[config.mk]
export PLATFORM = asap7
export DESIGN_NAME = i2c_slave_wb_bridge
export DESIGN_NICKNAME = d
export VERILOG_FILES = /design/src/rtl/i2c_slave_wb_bridge.sv
export SDC_FILE = /design/constraint.sdc
export NUM_CORES = 1
export LEC_CHECK = 0
export BUFFER_PORTS_ARGS = -buffer_cell BUFx2_ASAP7_75t_R
export CELL_PAD_IN_SITES_DETAIL_PLACEMENT = 0
export CELL_PAD_IN_SITES_GLOBAL_PLACEMENT = 1
export CORE_MARGIN = 2
export CORE_UTILIZATION = 48
export CORNER = TC
export DETAILED_ROUTE_END_ITERATION = 10
export GPL_TIMING_DRIVEN = 0
export MAX_ROUTING_LAYER = M5
export PLACE_DENSITY_LB_ADDON = 0.05
export SYNTH_ARGS = -nofsm -noshare
export SYNTH_HDL_FRONTEND = slang
export SYNTH_SLANG_ARGS = --single-unit
[constraint.sdc]
# times in ps, capacitances in fF
create_clock -name clk_i -period 460 [get_ports clk_i]
set_clock_uncertainty 10 [all_clocks]
set_input_delay 138 -clock clk_i [delete_from_list [all_inputs] [get_ports clk_i]]
set_output_delay 138 -clock clk_i [all_outputs]
set_load 2 [all_outputs]
[src/rtl/i2c_slave_wb_bridge.sv]
// I2C slave endpoint that turns register-pointer accesses from an external
// I2C master into single Wishbone cycles on a downstream register bank.
// SCL is stretched while a Wishbone cycle is outstanding.
`timescale 1ns/1ps
module i2c_slave_wb_bridge #(
    parameter int WB_ADDR_WIDTH  = 2,
    parameter int WB_DATA_WIDTH  = 8,
    parameter int I2C_ADDR_WIDTH = 7,
    parameter int I2C_DATA_WIDTH = 8,
    parameter logic [I2C_ADDR_WIDTH-1:0] SLAVE_ADDR = 7'h22,
    parameter int WB_TIMEOUT     = 255
) (
    input  logic                     clk_i,
    input  logic                     rst_i,
    output logic                     cyc_o,
    output logic                     stb_o,
    output logic                     we_o,
    output logic [WB_ADDR_WIDTH-1:0] adr_o,
    output logic [WB_DATA_WIDTH-1:0] dat_o,
    input  logic [WB_DATA_WIDTH-1:0] dat_i,
    input  logic                     ack_i,
    input  logic                     scl_i,
    input  logic                     sda_i,
    output logic                     scl_o,
    output logic                     sda_o
);

    localparam int          TW   = $clog2(WB_TIMEOUT + 1);
    localparam logic [3:0]  BITS = 4'(I2C_DATA_WIDTH);

    typedef enum logic [3:0] {
        S_IDLE     = 4'd0,
        S_ADDR     = 4'd1,
        S_ADDR_ACK = 4'd2,
        S_PTR      = 4'd3,
        S_PTR_ACK  = 4'd4,
        S_WR_DATA  = 4'd5,
        S_WB_WR    = 4'd6,
        S_WR_ACK   = 4'd7,
        S_WB_RD    = 4'd8,
        S_RD_DATA  = 4'd9,
        S_RD_ACK   = 4'd10,
        S_IGNORE   = 4'd11
    } state_t;

    logic [1:0]                r_scl_sync;
    logic [1:0]                r_sda_sync;
    logic                      r_scl_prev;
    logic                      r_sda_prev;

    state_t                    r_state;
    logic [3:0]                r_bitcnt;
    logic [I2C_DATA_WIDTH-1:0] r_shift;
    logic                      r_rw;
    logic                      r_mack;
    logic [WB_ADDR_WIDTH-1:0]  r_ptr;
    logic [TW-1:0]             r_timer;
    logic                      r_cyc;
    logic                      r_we;
    logic [WB_ADDR_WIDTH-1:0]  r_adr;
    logic [WB_DATA_WIDTH-1:0]  r_dat;
    logic                      r_scl_o;
    logic                      r_sda_o;

    logic w_scl;
    logic w_sda;
    logic w_scl_rise;
    logic w_scl_fall;
    logic w_start;
    logic w_stop;
    logic w_in_wb;
    logic w_timeout;

    assign w_scl      = r_scl_sync[1];
    assign w_sda      = r_sda_sync[1];
    assign w_scl_rise = w_scl & ~r_scl_prev;
    assign w_scl_fall = ~w_scl & r_scl_prev;
    // Conditions need SCL high on both sides of the SDA change.
    assign w_start    = w_scl & r_scl_prev & r_sda_prev & ~w_sda;
    assign w_stop     = w_scl & r_scl_prev & ~r_sda_prev & w_sda;
    // SCL is held low in these states, so a bus condition cannot be genuine.
    assign w_in_wb    = (r_state == S_WB_WR) || (r_state == S_WB_RD);
    assign w_timeout  = (r_timer == TW'(WB_TIMEOUT - 1));

    assign cyc_o = r_cyc;
    assign stb_o = r_cyc;
    assign we_o  = r_we;
    assign adr_o = r_adr;
    assign dat_o = r_dat;
    assign scl_o = r_scl_o;
    assign sda_o = r_sda_o;

    // Two-flop synchronizers for the pins plus previous-value registers for edge detection.
    always_ff @(posedge clk_i or posedge rst_i) begin
        if (rst_i) begin
            r_scl_sync <= 2'b11;
            r_sda_sync <= 2'b11;
            r_scl_prev <= 1'b1;
            r_sda_prev <= 1'b1;
        end else begin
            r_scl_sync <= {r_scl_sync[0], scl_i};
            r_sda_sync <= {r_sda_sync[0], sda_i};
            r_scl_prev <= r_scl_sync[1];
            r_sda_prev <= r_sda_sync[1];
        end
    end

    // Protocol FSM with registered I2C drive and Wishbone master outputs.
    always_ff @(posedge clk_i or posedge rst_i) begin
        if (rst_i) begin
            r_state  <= S_IDLE;
            r_bitcnt <= 4'd0;
            r_shift  <= '0;
            r_rw     <= 1'b0;
            r_mack   <= 1'b0;
            r_ptr    <= '0;
            r_timer  <= '0;
            r_cyc    <= 1'b0;
            r_we     <= 1'b0;
            r_adr    <= '0;
            r_dat    <= '0;
            r_scl_o  <= 1'b1;
            r_sda_o  <= 1'b1;
        end else if ((w_start || w_stop) && !w_in_wb) begin
            r_sda_o  <= 1'b1;
            r_scl_o  <= 1'b1;
            r_bitcnt <= 4'd0;
            r_state  <= w_start ? S_ADDR : S_IDLE;
        end else begin
            case (r_state)
                S_IDLE: begin
                    r_state <= S_IDLE;
                end
                S_ADDR: begin
                    if (w_scl_rise) begin
                        r_shift  <= {r_shift[I2C_DATA_WIDTH-2:0], w_sda};
                        r_bitcnt <= r_bitcnt + 4'd1;
                    end else if (w_scl_fall && (r_bitcnt == BITS)) begin
                        if (r_shift[I2C_DATA_WIDTH-1:I2C_DATA_WIDTH-I2C_ADDR_WIDTH] == SLAVE_ADDR) begin
                            r_rw    <= r_shift[0];
                            r_sda_o <= 1'b0;
                            r_state <= S_ADDR_ACK;
                        end else begin
                            r_state <= S_IGNORE;
                        end
                    end
                end
                S_ADDR_ACK: begin
                    if (w_scl_fall) begin
                        r_sda_o  <= 1'b1;
                        r_bitcnt <= 4'd0;
                        if (r_rw) begin
                            r_scl_o <= 1'b0;
                            r_cyc   <= 1'b1;
                            r_we    <= 1'b0;
                            r_adr   <= r_ptr;
                            r_timer <= '0;
                            r_state <= S_WB_RD;
                        end else begin
                            r_state <= S_PTR;
                        end
                    end
                end
                S_PTR: begin
                    if (w_scl_rise) begin
                        r_shift  <= {r_shift[I2C_DATA_WIDTH-2:0], w_sda};
                        r_bitcnt <= r_bitcnt + 4'd1;
                    end else if (w_scl_fall && (r_bitcnt == BITS)) begin
                        r_ptr   <= r_shift[WB_ADDR_WIDTH-1:0];
                        r_sda_o <= 1'b0;
                        r_state <= S_PTR_ACK;
                    end
                end
                S_PTR_ACK, S_WR_ACK: begin
                    if (w_scl_fall) begin
                        r_sda_o  <= 1'b1;
                        r_bitcnt <= 4'd0;
                        r_state  <= S_WR_DATA;
                    end
                end
                S_WR_DATA: begin
                    if (w_scl_rise) begin
                        r_shift  <= {r_shift[I2C_DATA_WIDTH-2:0], w_sda};
                        r_bitcnt <= r_bitcnt + 4'd1;
                    end else if (w_scl_fall && (r_bitcnt == BITS)) begin
                        r_scl_o <= 1'b0;
                        r_cyc   <= 1'b1;
                        r_we    <= 1'b1;
                        r_adr   <= r_ptr;
                        r_dat   <= r_shift;
                        r_timer <= '0;
                        r_state <= S_WB_WR;
                    end
                end
                S_WB_WR: begin
                    if (ack_i) begin
                        r_cyc   <= 1'b0;
                        r_we    <= 1'b0;
                        r_scl_o <= 1'b1;
                        r_sda_o <= 1'b0;
                        r_ptr   <= r_ptr + WB_ADDR_WIDTH'(1);
                        r_state <= S_WR_ACK;
                    end else if (w_timeout) begin
                        // Abandoned write: NACK the byte, pointer stays put.
                        r_cyc   <= 1'b0;
                        r_we    <= 1'b0;
                        r_scl_o <= 1'b1;
                        r_sda_o <= 1'b1;
                        r_state <= S_WR_ACK;
                    end else begin
                        r_timer <= r_timer + TW'(1);
                    end
                end
                S_WB_RD: begin
                    // SCL is still held low here, so the MSB goes out with the release.
                    if (ack_i) begin
                        r_cyc    <= 1'b0;
                        r_scl_o  <= 1'b1;
                        r_shift  <= dat_i;
                        r_sda_o  <= dat_i[WB_DATA_WIDTH-1];
                        r_ptr    <= r_ptr + WB_ADDR_WIDTH'(1);
                        r_bitcnt <= 4'd0;
                        r_state  <= S_RD_DATA;
                    end else if (w_timeout) begin
                        r_cyc    <= 1'b0;
                        r_scl_o  <= 1'b1;
                        r_shift  <= {I2C_DATA_WIDTH{1'b1}};
                        r_sda_o  <= 1'b1;
                        r_bitcnt <= 4'd0;
                        r_state  <= S_RD_DATA;
                    end else begin
                        r_timer <= r_timer + TW'(1);
                    end
                end
                S_RD_DATA: begin
                    if (w_scl_rise) begin
                        r_bitcnt <= r_bitcnt + 4'd1;
                    end else if (w_scl_fall) begin
                        if (r_bitcnt == BITS) begin
                            r_sda_o <= 1'b1;
                            r_mack  <= 1'b0;
                            r_state <= S_RD_ACK;
                        end else begin
                            r_sda_o <= r_shift[I2C_DATA_WIDTH-2];
                            r_shift <= {r_shift[I2C_DATA_WIDTH-2:0], 1'b0};
                        end
                    end
                end
                S_RD_ACK: begin
                    if (w_scl_rise) begin
                        if (w_sda) begin
                            r_state <= S_IGNORE;
                        end else begin
                            r_mack <= 1'b1;
                        end
                    end else if (w_scl_fall && r_mack) begin
                        r_scl_o <= 1'b0;
                        r_cyc   <= 1'b1;
                        r_we    <= 1'b0;
                        r_adr   <= r_ptr;
                        r_timer <= '0;
                        r_state <= S_WB_RD;
                    end
                end
                S_IGNORE: begin
                    r_sda_o <= 1'b1;
                end
                default: begin
                    r_state <= S_IDLE;
                end
            endcase
        end
    end

endmodule

==> impl_metrics.ini, run 1 <==
[synthesis]
yosys_warnings = 1
netlist.area_leader.share = 0.4017
synthCells = 350
synth_top_cells_by_area = DFFASRHQNx1 (40%), AO21x1 (8.5%), OA21x2 (6.5%)
yosys.cell_types.count = 38
ys_seq_area_frac = 0.4017
synth_area_sq_um = 45.30
synth_common_cells = DFFASRHQNx1 (48), INVx1 (46), AO21x1 (44)
synthFlopType = DFFASRHQNx1
synthArstFlopShare = 1.000
synth.most_common_cell = DFFASRHQNx1
yosys_register_bits = 48
syn_avg_cell_area_sq_um = 0.1294
synth.largest_area_cell = DFFASRHQNx1

[placement]
place.gp.congestion = 0.6243
hpwlAfterDp_um = 756
place_area_sq_um = 51.96
port_buffers = 27

[floorplanning]
fp-row-count = 35
dieArea_sq_um = 188.1
die-width_um = 13.71
start_util = 0.4987
placeableCoreArea_sq_um = 90.83
fp.dieH_um = 13.71
io_pins = 28

[detailed_routing]
viasPerCell = 6.825
drt_iter0_drc = 132
drt-total-wl_um = 956
vias = 3440
firstDrtPassIters = 4
antenna_left = 0
wl_m2_um = 383
route.m4.wl_um = 67
drcViolationCount = 0
wl_per_cell_um = 1.897
dr_wl_m3_um = 476

[layout]
multiInputGateArea_sq_um = 23.42
nFillCells = 508
n_antenna_cell = 0
synthToLayoutAreaGrowth_pct = 16.32
postLayoutCoreUtil = 0.5801
fin_area_sq_um = 52.69
nets = 446
drive_above_1_share = 0.2949
regArea_sq_um = 18.20

[clock_network]
clockBufferDepth = 2
clkLatencyLatePin_ps = 58
cts_hold_buf = 0
post_cts_resized = 0
cts_tree = done
cts_made_buffers = 5
cts_root_buf = BUFx2
cts.htree.levels = 2
cts_setup_buffers = 0
clk_pin_slew_worst_paths_ps = 45
cts.sinks = 48

[critical_path]
crit_fanout = 9
critPathArrivalTime_ps = 420
startpoint_type = register
timing.rr.end = r_state[1]$_DFFE_PP0P_
cp-end-kind = register
critPathKind = register to register
r2r-start = r_sda_sync[1]$_DFF_PP1_
r2r_slack_ps = 72
cp.required_ps = 492
reg2regPathDepth = 8

[sta]
setup-tns-final_ps = 0
fmax_ghz = 2.579
slew_headroom = 0.6887
post-route-period-util = 0.8429
holdWs_ps = 34.68
hold_viol_final = 0
worst_slew_pin_slew_ps = 99.61
rsz0062_at_grt = false
finalCriticalPeriod_ps = 387.8
setup_viol = 0
drv_slew = 0

[global_route]
grt_overflow_total = 0
grt_max_degree = 25
grt_pass1_wl_mm = 1.550
track_usage = 0.07925
grt_pass1_vias = 3178

[job]
drv_cap = 0

[power]
swShare = 0.4307
p_switching_uw = 270.4
pwr-share-seq = 0.290
power.total_uw = 627.9
peakVddDrop_mv = 3.119
p_leak_uw = 0.03833
power.density_mw_per_mm2 = 11920
clkPwrFrac = 0.100
power.internal_uw = 357.4
p_comb_frac = 0.610

[hold_path]
holdPathStages = 1
hold_class = register to register
hold_path.startpoint = r_sda_sync[0]$_DFF_PP1_
min_to = r_sda_sync[1]$_DFF_PP1_

[outcome]
status = finished, final reports clean
-- layer usage --
metal,share of wire,vias up,track usage
M7,0,-,-
M6,0,0,-
M3,0.50,186,0.1258
M1,-,1351,-
M5,0.030,0,0.01644
M2,0.40,1882,0.1394
M4,0.070,21,0.01277
-- metrics by stage --
| step | std cells | worst slack, ps |
|---|---|---|
| after floorplan | 397 | 103.6 |
| after global placement | 494 | 49.22 |
| after detailed placement | 496 | 83.91 |
| after CTS | 504 | 74.57 |
| after global routing | 504 | 64.42 |
| final | 504 | 72.25 |
-- logic make-up (layout without fill, tap and decap cells) --
kind of cell,Yosys count,in the layout,synth area share
AOI/OAI and AO/OA,123,123,0.2855
and+or+nand+nor,108,108,0.2211
xor gates and xnor gates,2,2,0.007403
other,1,48,0.0009656
DFF,48,48,0.4017
adders and majority gates,1,1,0.002897
buffers and inverters,67,104,0.08046
-- sequential cells by signal (all words and copies together), names as in the netlist --
name        count
r_rw            1
adr_o           2
r_state         4
r_timer         8
sda_o           1
r_scl_sync      2
dat_o           8
cyc_o           1
r_sda_sync      2
r_scl_prev      1
we_o            1
scl_o           1
r_mack          1
r_sda_prev      1
r_shift         8
r_ptr           2
r_bitcnt        4
-- worst max path at each step --
stage                            start                     end  slack (ps)  depth (start not counted)
3_3_place_gp                     rst_i    r_sda_prev$_DFF_PP1_          49                          2
4_1_cts        r_sda_sync[1]$_DFF_PP1_  r_state[0]$_DFFE_PP0P_          75                          8
5_1_grt        r_sda_sync[1]$_DFF_PP1_  r_state[0]$_DFFE_PP0P_          64                          8
6_report       r_sda_sync[1]$_DFF_PP1_  r_state[1]$_DFFE_PP0P_          72                          8
2_1_floorplan  r_sda_sync[1]$_DFF_PP1_  r_state[3]$_DFFE_PP0P_         104                          8
3_5_place_dp   r_sda_sync[1]$_DFF_PP1_  r_state[0]$_DFFE_PP0P_          84                          8
-- critical path: stages (launching register included) --
cell         delay (ps)
DFFASRHQNx1          87
XNOR2x1              34
OR3x1                35
BUFx6f               23
OR3x2                49
AO221x1              34
OR4x2                58
NAND2x1              16
OA21x2               23
-- power groups by stage --
stage                     clock network (uW)  logic [uW]  registers, uW
after floorplan                            0         331            182
after global placement                     0         378            186
after detailed placement                   0         381            187
after CTS                               64.3         382            182
after global routing                    68.4         401            185
final                                   63.0         383            182
-- cell type report --
class | instances | area share
sequential | 48 | 0.3453
tap | 70 | 0.03874
clock inverter | 2 | 0.003044
inverter | 47 | 0.03957
buffer | 20 | 0.02988
tie | 48 | 0.03985
timing repair buffer | 29 | 0.04842
multi-input combinational | 234 | 0.4444
clock buffer | 6 | 0.01079
-- cell usage in the layout (no fill, tap or decap), types with 3 or more instances in the layout --
| master | n |
|---|---|
| OR2x2 | 4 |
| OR3x1 | 18 |
| BUFx2 | 48 |
| OR4x1 | 7 |
| INVx1 | 45 |
| AND2x2 | 14 |
| OA21x2 | 29 |
| AOI21x1 | 6 |
| AO21x1 | 44 |
| AO32x1 | 6 |
| AND4x1 | 9 |
| OA211x2 | 13 |
| AND3x1 | 22 |
| NAND2x1 | 18 |
| NOR2x1 | 7 |
| OAI21x1 | 15 |
| BUFx3 | 3 |
| AO221x1 | 3 |
| TIEHIx1 | 48 |
| DFFASRHQNx1 | 48 |
(Power assumes the default switching activity.)
==> run 2: changes to the inputs <==
ABC_AREA = 1   (was unset)
CORE_UTILIZATION = 44   (was 48)
clock period = 335 ps   (was 460 ps; I/O delays follow)
==> run 2 against run 1 <==
Net effect: combinational power rose by 130%; worst hold slack got worse by 5.6 ps; critical path depth rose by 3; non-clock buffer count rose by 38; final cell count rose by 26%; highest routed layer unchanged; count of clock-buffer cells in the layout rose by 1; die area rose by 21%; core utilization fell by 1.5 points; first-iteration DRC count fell by 64%.
==> impl_metrics.ini, run 2 <==
[outcome]
status = finished, final reports clean

[power]
swShare = 0.4964
p_leak_uw = 0.05402
peakVddDrop_mv = 6.424
pwr-share-seq = 0.196
power.density_mw_per_mm2 = 18510
p_comb_frac = 0.726
clkPwrFrac = 0.078
p_switching_uw = 615.0
power.internal_uw = 623.9

[layout]
postLayoutCoreUtil = 0.5654
final_common_cell = NAND2x1
n_antenna_cell = 0
synthToLayoutAreaGrowth_pct = 24.32
regArea_sq_um = 18.20
fin_area_sq_um = 66.94
nets = 570
nFillCells = 684
final_cell_mix = NAND2x1 (66), INVx1 (55), DFFASRHQNx1 (48), TIEHIx1 (48), BUFx3 (46)
drive_above_1_share = 0.3339
multiInputGateArea_sq_um = 32.24

[hold_path]
hold_class = input pin to register
hold_path.startpoint = scl_i
holdPathStages = 1

[clock_network]
clkLatencyLatePin_ps = 59
clk_pin_slew_worst_paths_ps = 28
cts_made_buffers = 5
cts_root_buf = BUFx4
clockBufferDepth = 2
cts.htree.levels = 2
cts.sinks = 48
cts_tree = done

[critical_path]
cp-end-kind = register
crit_start = r_state[2]$_DFFE_PP0P_
critPathArrivalTime_ps = 361
critPathKind = register to register
startpoint_type = register
reg2regPathDepth = 11
crit_fanout = 8
r2r-start = r_state[2]$_DFFE_PP0P_
cp.required_ps = 366

[placement]
pre_cts_ws_ps = -36.26
hpwlAfterDp_um = 863.9
place.gp.congestion = 0.6154
port_buffers = 27
place_area_sq_um = 60.55

[sta]
finalCriticalPeriod_ps = 330.9
post-route-period-util = 0.9878
slew_headroom = 0.6056
rsz0062_at_grt = true
drv_slew = 0
holdWs_ps = 29.10
worst_slew_pin_slew_ps = 126.2
hold_viol_final = 0
setup_viol = 0
fmax_ghz = 3.022
setup_slack_ps = 4.102

[detailed_routing]
drcViolationCount = 0
drt-total-wl_mm = 1.123
antenna_left = 0
vias = 3960
drt_iter0_drc = 48
firstDrtPassIters = 3
viasPerCell = 6.217
wl_per_cell_um = 1.763

[synthesis]
synthArstFlopShare = 1.000
synthFlopType = DFFASRHQNx1
yosys.cell_types.count = 29
synth_area_sq_um = 53.84
synth_top_cells_by_area = DFFASRHQNx1 (34%), NAND2x1 (12%), OAI21x1 (9.1%)
ys_seq_area_frac = 0.3379
yosys_warnings = 1
synth.largest_area_cell = DFFASRHQNx1
synth_common_cells = NAND2x1 (76), INVx1 (61), DFFASRHQNx1 (48)
synthCells = 425
syn_avg_cell_area_sq_um = 0.1267
yosys_register_bits = 48
netlist.area_leader.share = 0.3379
synth.most_common_cell = NAND2x1

[global_route]
track_usage = 0.07805
grt_pass1_vias = 3520
grt_max_degree = 28
grt_pass1_wl_mm = 1.768
grt_overflow_total = 0

[floorplanning]
die-width_um = 15.06
io_pins = 28
placeableCoreArea_sq_um = 118.4
dieArea_sq_um = 226.9
fp-row-count = 40
fp.dieH_um = 15.06
start_util = 0.4548

[job]
drv_cap = 0
run 2: kinds of logic after synthesis:
kind of cell | Yosys count | synth area share
xor gates and xnor gates | 5 | 0.01489
other | 1 | 0.0008123
and+or+nand+nor | 182 | 0.3420
AOI/OAI and AO/OA | 111 | 0.2256
DFF | 48 | 0.3379
buffers and inverters | 78 | 0.07880
run 2: cell type report:
class	count	share of cell area
Clock buffer	7	0.01176
Inverter	69	0.05032
Tie cell	48	0.03137
Tap cell	80	0.03485
Timing Repair Buffer	78	0.1030
Buffer	9	0.01525
Sequential cell	48	0.2718
Multi-Input combinational cell	298	0.4816
run 2: path summary, 6_finish.rpt:
kind | end | slack [ps]
min in group asynchronous | r_bitcnt[1]$_DFFE_PP0P_ | 51
min | r_scl_sync[0]$_DFF_PP1_ | 29
max in group asynchronous | sda_o$_DFFE_PP1P_ | 164
max reg2reg | r_state[3]$_DFFE_PP0P_ | 4
min reg2reg | r_sda_sync[1]$_DFF_PP1_ | 35
max | r_state[3]$_DFFE_PP0P_ | 4
run 2: metrics by stage:
stage	TNS, ps	total power (uW)	cells
after floorplan	-48.20	917.3	472
after global placement	-1413	1003	579
after detailed placement	-984.3	1007	580
after CTS	0	1151	607
after global routing	-53.72	1296	637
final	0	1239	637
run 2: critical path, stage by stage, from the launching register on:
cell         delay, ps
DFFASRHQNx1         67
BUFx6f              26
INVx6               10
NOR2x2              19
NAND2x2             18
NAND2x2             23
NOR2x2              30
AOI21x1             29
INVx1               19
NAND2x2             25
OAI21x1             14
NAND2x1             14
run 2: power groups by stage:
stage | registers, uW | logic [uW] | clock network [uW]
detailed placement | 254 | 753 | 0
global placement | 254 | 750 | 0
CTS | 243 | 808 | 98.9
finish | 243 | 899 | 96.3
global route | 247 | 945 | 104
floorplan | 247 | 670 | 0
run 2: layer usage:
layer / up-vias / wire length (um) / global-route usage
M1: 1555 / - / -
M2: 2230 / 453 / 0.1348
M3: 151 / 565 / 0.1250
M4: 24 / 72 / 0.01499
M5: 0 / 31 / 0.01480
M6: 0 / 0 / -
M7: - / 0 / -
run 2: what timing repair did:
| action | in CTS | in global routing |
|---|---|---|
| setup buffers | 20 | 30 |
| resized for setup | 7 | 19 |
| pin swaps | 10 | 42 |
| endpoints found under the hold margin | 0 | 0 |
| gates cloned | 0 | 1 |
| hold buffers | 0 | 0 |
| setup endpoints to repair | 40 | 30 |
==> run 3: changes to the inputs <==
CTS_CLUSTER_SIZE = 30   (was unset)
PLACE_DENSITY_LB_ADDON = 0.1   (was 0.05)
==> run 3 against run 2 <==
Net effect: first-iteration DRC count shrank 23%; sequential power is essentially flat; total power is essentially flat; flip-flop and latch count is the same; final area shrank 0.28%; wire length shrank 2.0%; critical endpoint is now r_timer[0]$_DFFE_PP0P_; highest routed layer unchanged.
==> impl_metrics.ini, run 3 (same netlist as run 2, synthesis figures left out) <==
[sta]
post-route-period-util = 0.9769
holdWs_ps = 28.52
slew_headroom = 0.6736
drv_slew = 0
finalCriticalPeriod_ps = 327.3
setup_slack_ps = 7.734
setup_viol = 0
worst_slew_pin_slew_ps = 104.4
rsz0062_at_grt = true
hold_viol_final = 0
fmax_ghz = 3.056

[floorplanning]
placeableCoreArea_sq_um = 118.4
io_pins = 28
fp.dieH_um = 15.06
die-width_um = 15.06
dieArea_sq_um = 226.9
fp-row-count = 40
start_util = 0.4548

[clock_network]
cts_root_buf = BUFx4
clk_pin_slew_worst_paths_ps = 28
cts.sinks = 48
cts.htree.levels = 2
cts_made_buffers = 5
cts_hold_buf = 0
clkLatencyLatePin_ps = 60
clockBufferDepth = 2
cts_tree = done

[global_route]
track_usage = 0.07583
grt_overflow_total = 0
grt_max_degree = 29
grt_pass1_wl_mm = 1.739
grt_pass1_vias = 3590

[detailed_routing]
firstDrtPassIters = 4
wl_m2_um = 451
wl_per_cell_um = 1.735
viasPerCell = 6.123
dr_wl_m3_um = 539
drt_iter0_drc = 37
vias = 3882
drcViolationCount = 0
antenna_left = 0
route.m4.wl_um = 76
drt-total-wl_mm = 1.100

[layout]
nets = 566
drive_above_1_share = 0.3303
fin_area_sq_um = 66.75
final_cell_mix = NAND2x1 (69), INVx1 (55), DFFASRHQNx1 (48), TIEHIx1 (48), OAI21x1 (42)
synthToLayoutAreaGrowth_pct = 23.96
final_common_cell = NAND2x1
nFillCells = 724
multiInputGateArea_sq_um = 32.15
postLayoutCoreUtil = 0.5638
regArea_sq_um = 18.20
n_antenna_cell = 0

[critical_path]
cp-end-kind = register
critPathKind = register to register
crit_fanout = 8
startpoint_type = register
critPathArrivalTime_ps = 360
slowest_stage = DFFASRHQNx1
crit_chain = INVx3 > NOR2x2 > NAND2x2 > NAND2x2 > BUFx6f > NOR2x2 > NOR2x2 > NAND2x2 > BUFx6f > OA21x2
cp.required_ps = 368
max_stage_delay_ps = 77

[power]
power.total_uw = 1240
p_leak_uw = 0.05367
peakVddDrop_mv = 8.420
power.density_mw_per_mm2 = 18580

[placement]
pre_cts_ws_ps = -43.09
place_area_sq_um = 60.55
hpwlAfterDp_um = 846.5
place.gp.congestion = 0.6219
port_buffers = 27

[outcome]
status = finished, final reports clean

[job]
drv_cap = 0

[hold_path]
hold_class = input pin to register
[run 3: timing repair]
| item | CTS | global route |
|---|---|---|
| setup endpoints to repair | 40 | 30 |
| cloned | 0 | 1 |
| gates resized for setup | 9 | 17 |
| pin swaps | 13 | 21 |
| setup buffers | 23 | 23 |
[run 3: layout make-up]
class | instances | area share
tap | 80 | 0.03495
clock inverter | 1 | 0.001311
sequential | 48 | 0.2726
inverter | 69 | 0.05046
tie | 48 | 0.03145
multi-input combinational | 298 | 0.4817
clock buffer | 7 | 0.01136
timing repair buffer | 75 | 0.1020
buffer | 8 | 0.01420
[run 3: path summary, 6_finish.rpt]
check | from | to | slack (ps) | cells after the start
worst max-delay path | r_state[3]$_DFFE_PP0P_ | r_timer[0]$_DFFE_PP0P_ | 8 | 10
worst min-delay path | scl_i | r_scl_sync[0]$_DFF_PP1_ | 29 | 1
worst max register to register | r_state[3]$_DFFE_PP0P_ | r_timer[0]$_DFFE_PP0P_ | 8 | 10
worst min register to register | r_scl_sync[0]$_DFF_PP1_ | r_scl_sync[1]$_DFF_PP1_ | 35 | 1
max in group asynchronous | rst_i | r_scl_prev$_DFF_PP1_ | 170 | 3
min in group asynchronous | rst_i | r_bitcnt[1]$_DFFE_PP0P_ | 49 | 2
[run 3: per-layer routing]
layer	global-route usage	part of all wire	up-vias
M1	-	-	1548
M2	0.1329	0.41	2167
M3	0.1174	0.49	137
M4	0.01706	0.069	30
M5	0.01516	0.030	0
M6	-	0	0
M7	-	0	-
[run 3: power breakdown]
group / internal [uW] / leakage [uW] / switching [uW]
Clock: 41.5 / 0.00101 / 55.1
Sequential: 200 / 0.00759 / 42.0
Combinational: 385 / 0.0451 / 516
[run 3: metrics by stage]
step / cells / TNS (ps)
final: 634 / 0
after global routing: 634 / -1.894
after CTS: 611 / 0
after detailed placement: 580 / -1116
after global placement: 579 / -1478
after floorplan: 472 / -48.20
[run 3: critical path: cells and delay by family, from the launching register on]
kind / cells / cell delay [ps]
simple gates: 6 / 120
flops: 1 / 77
buf+inv: 3 / 76
compound gates: 1 / 22
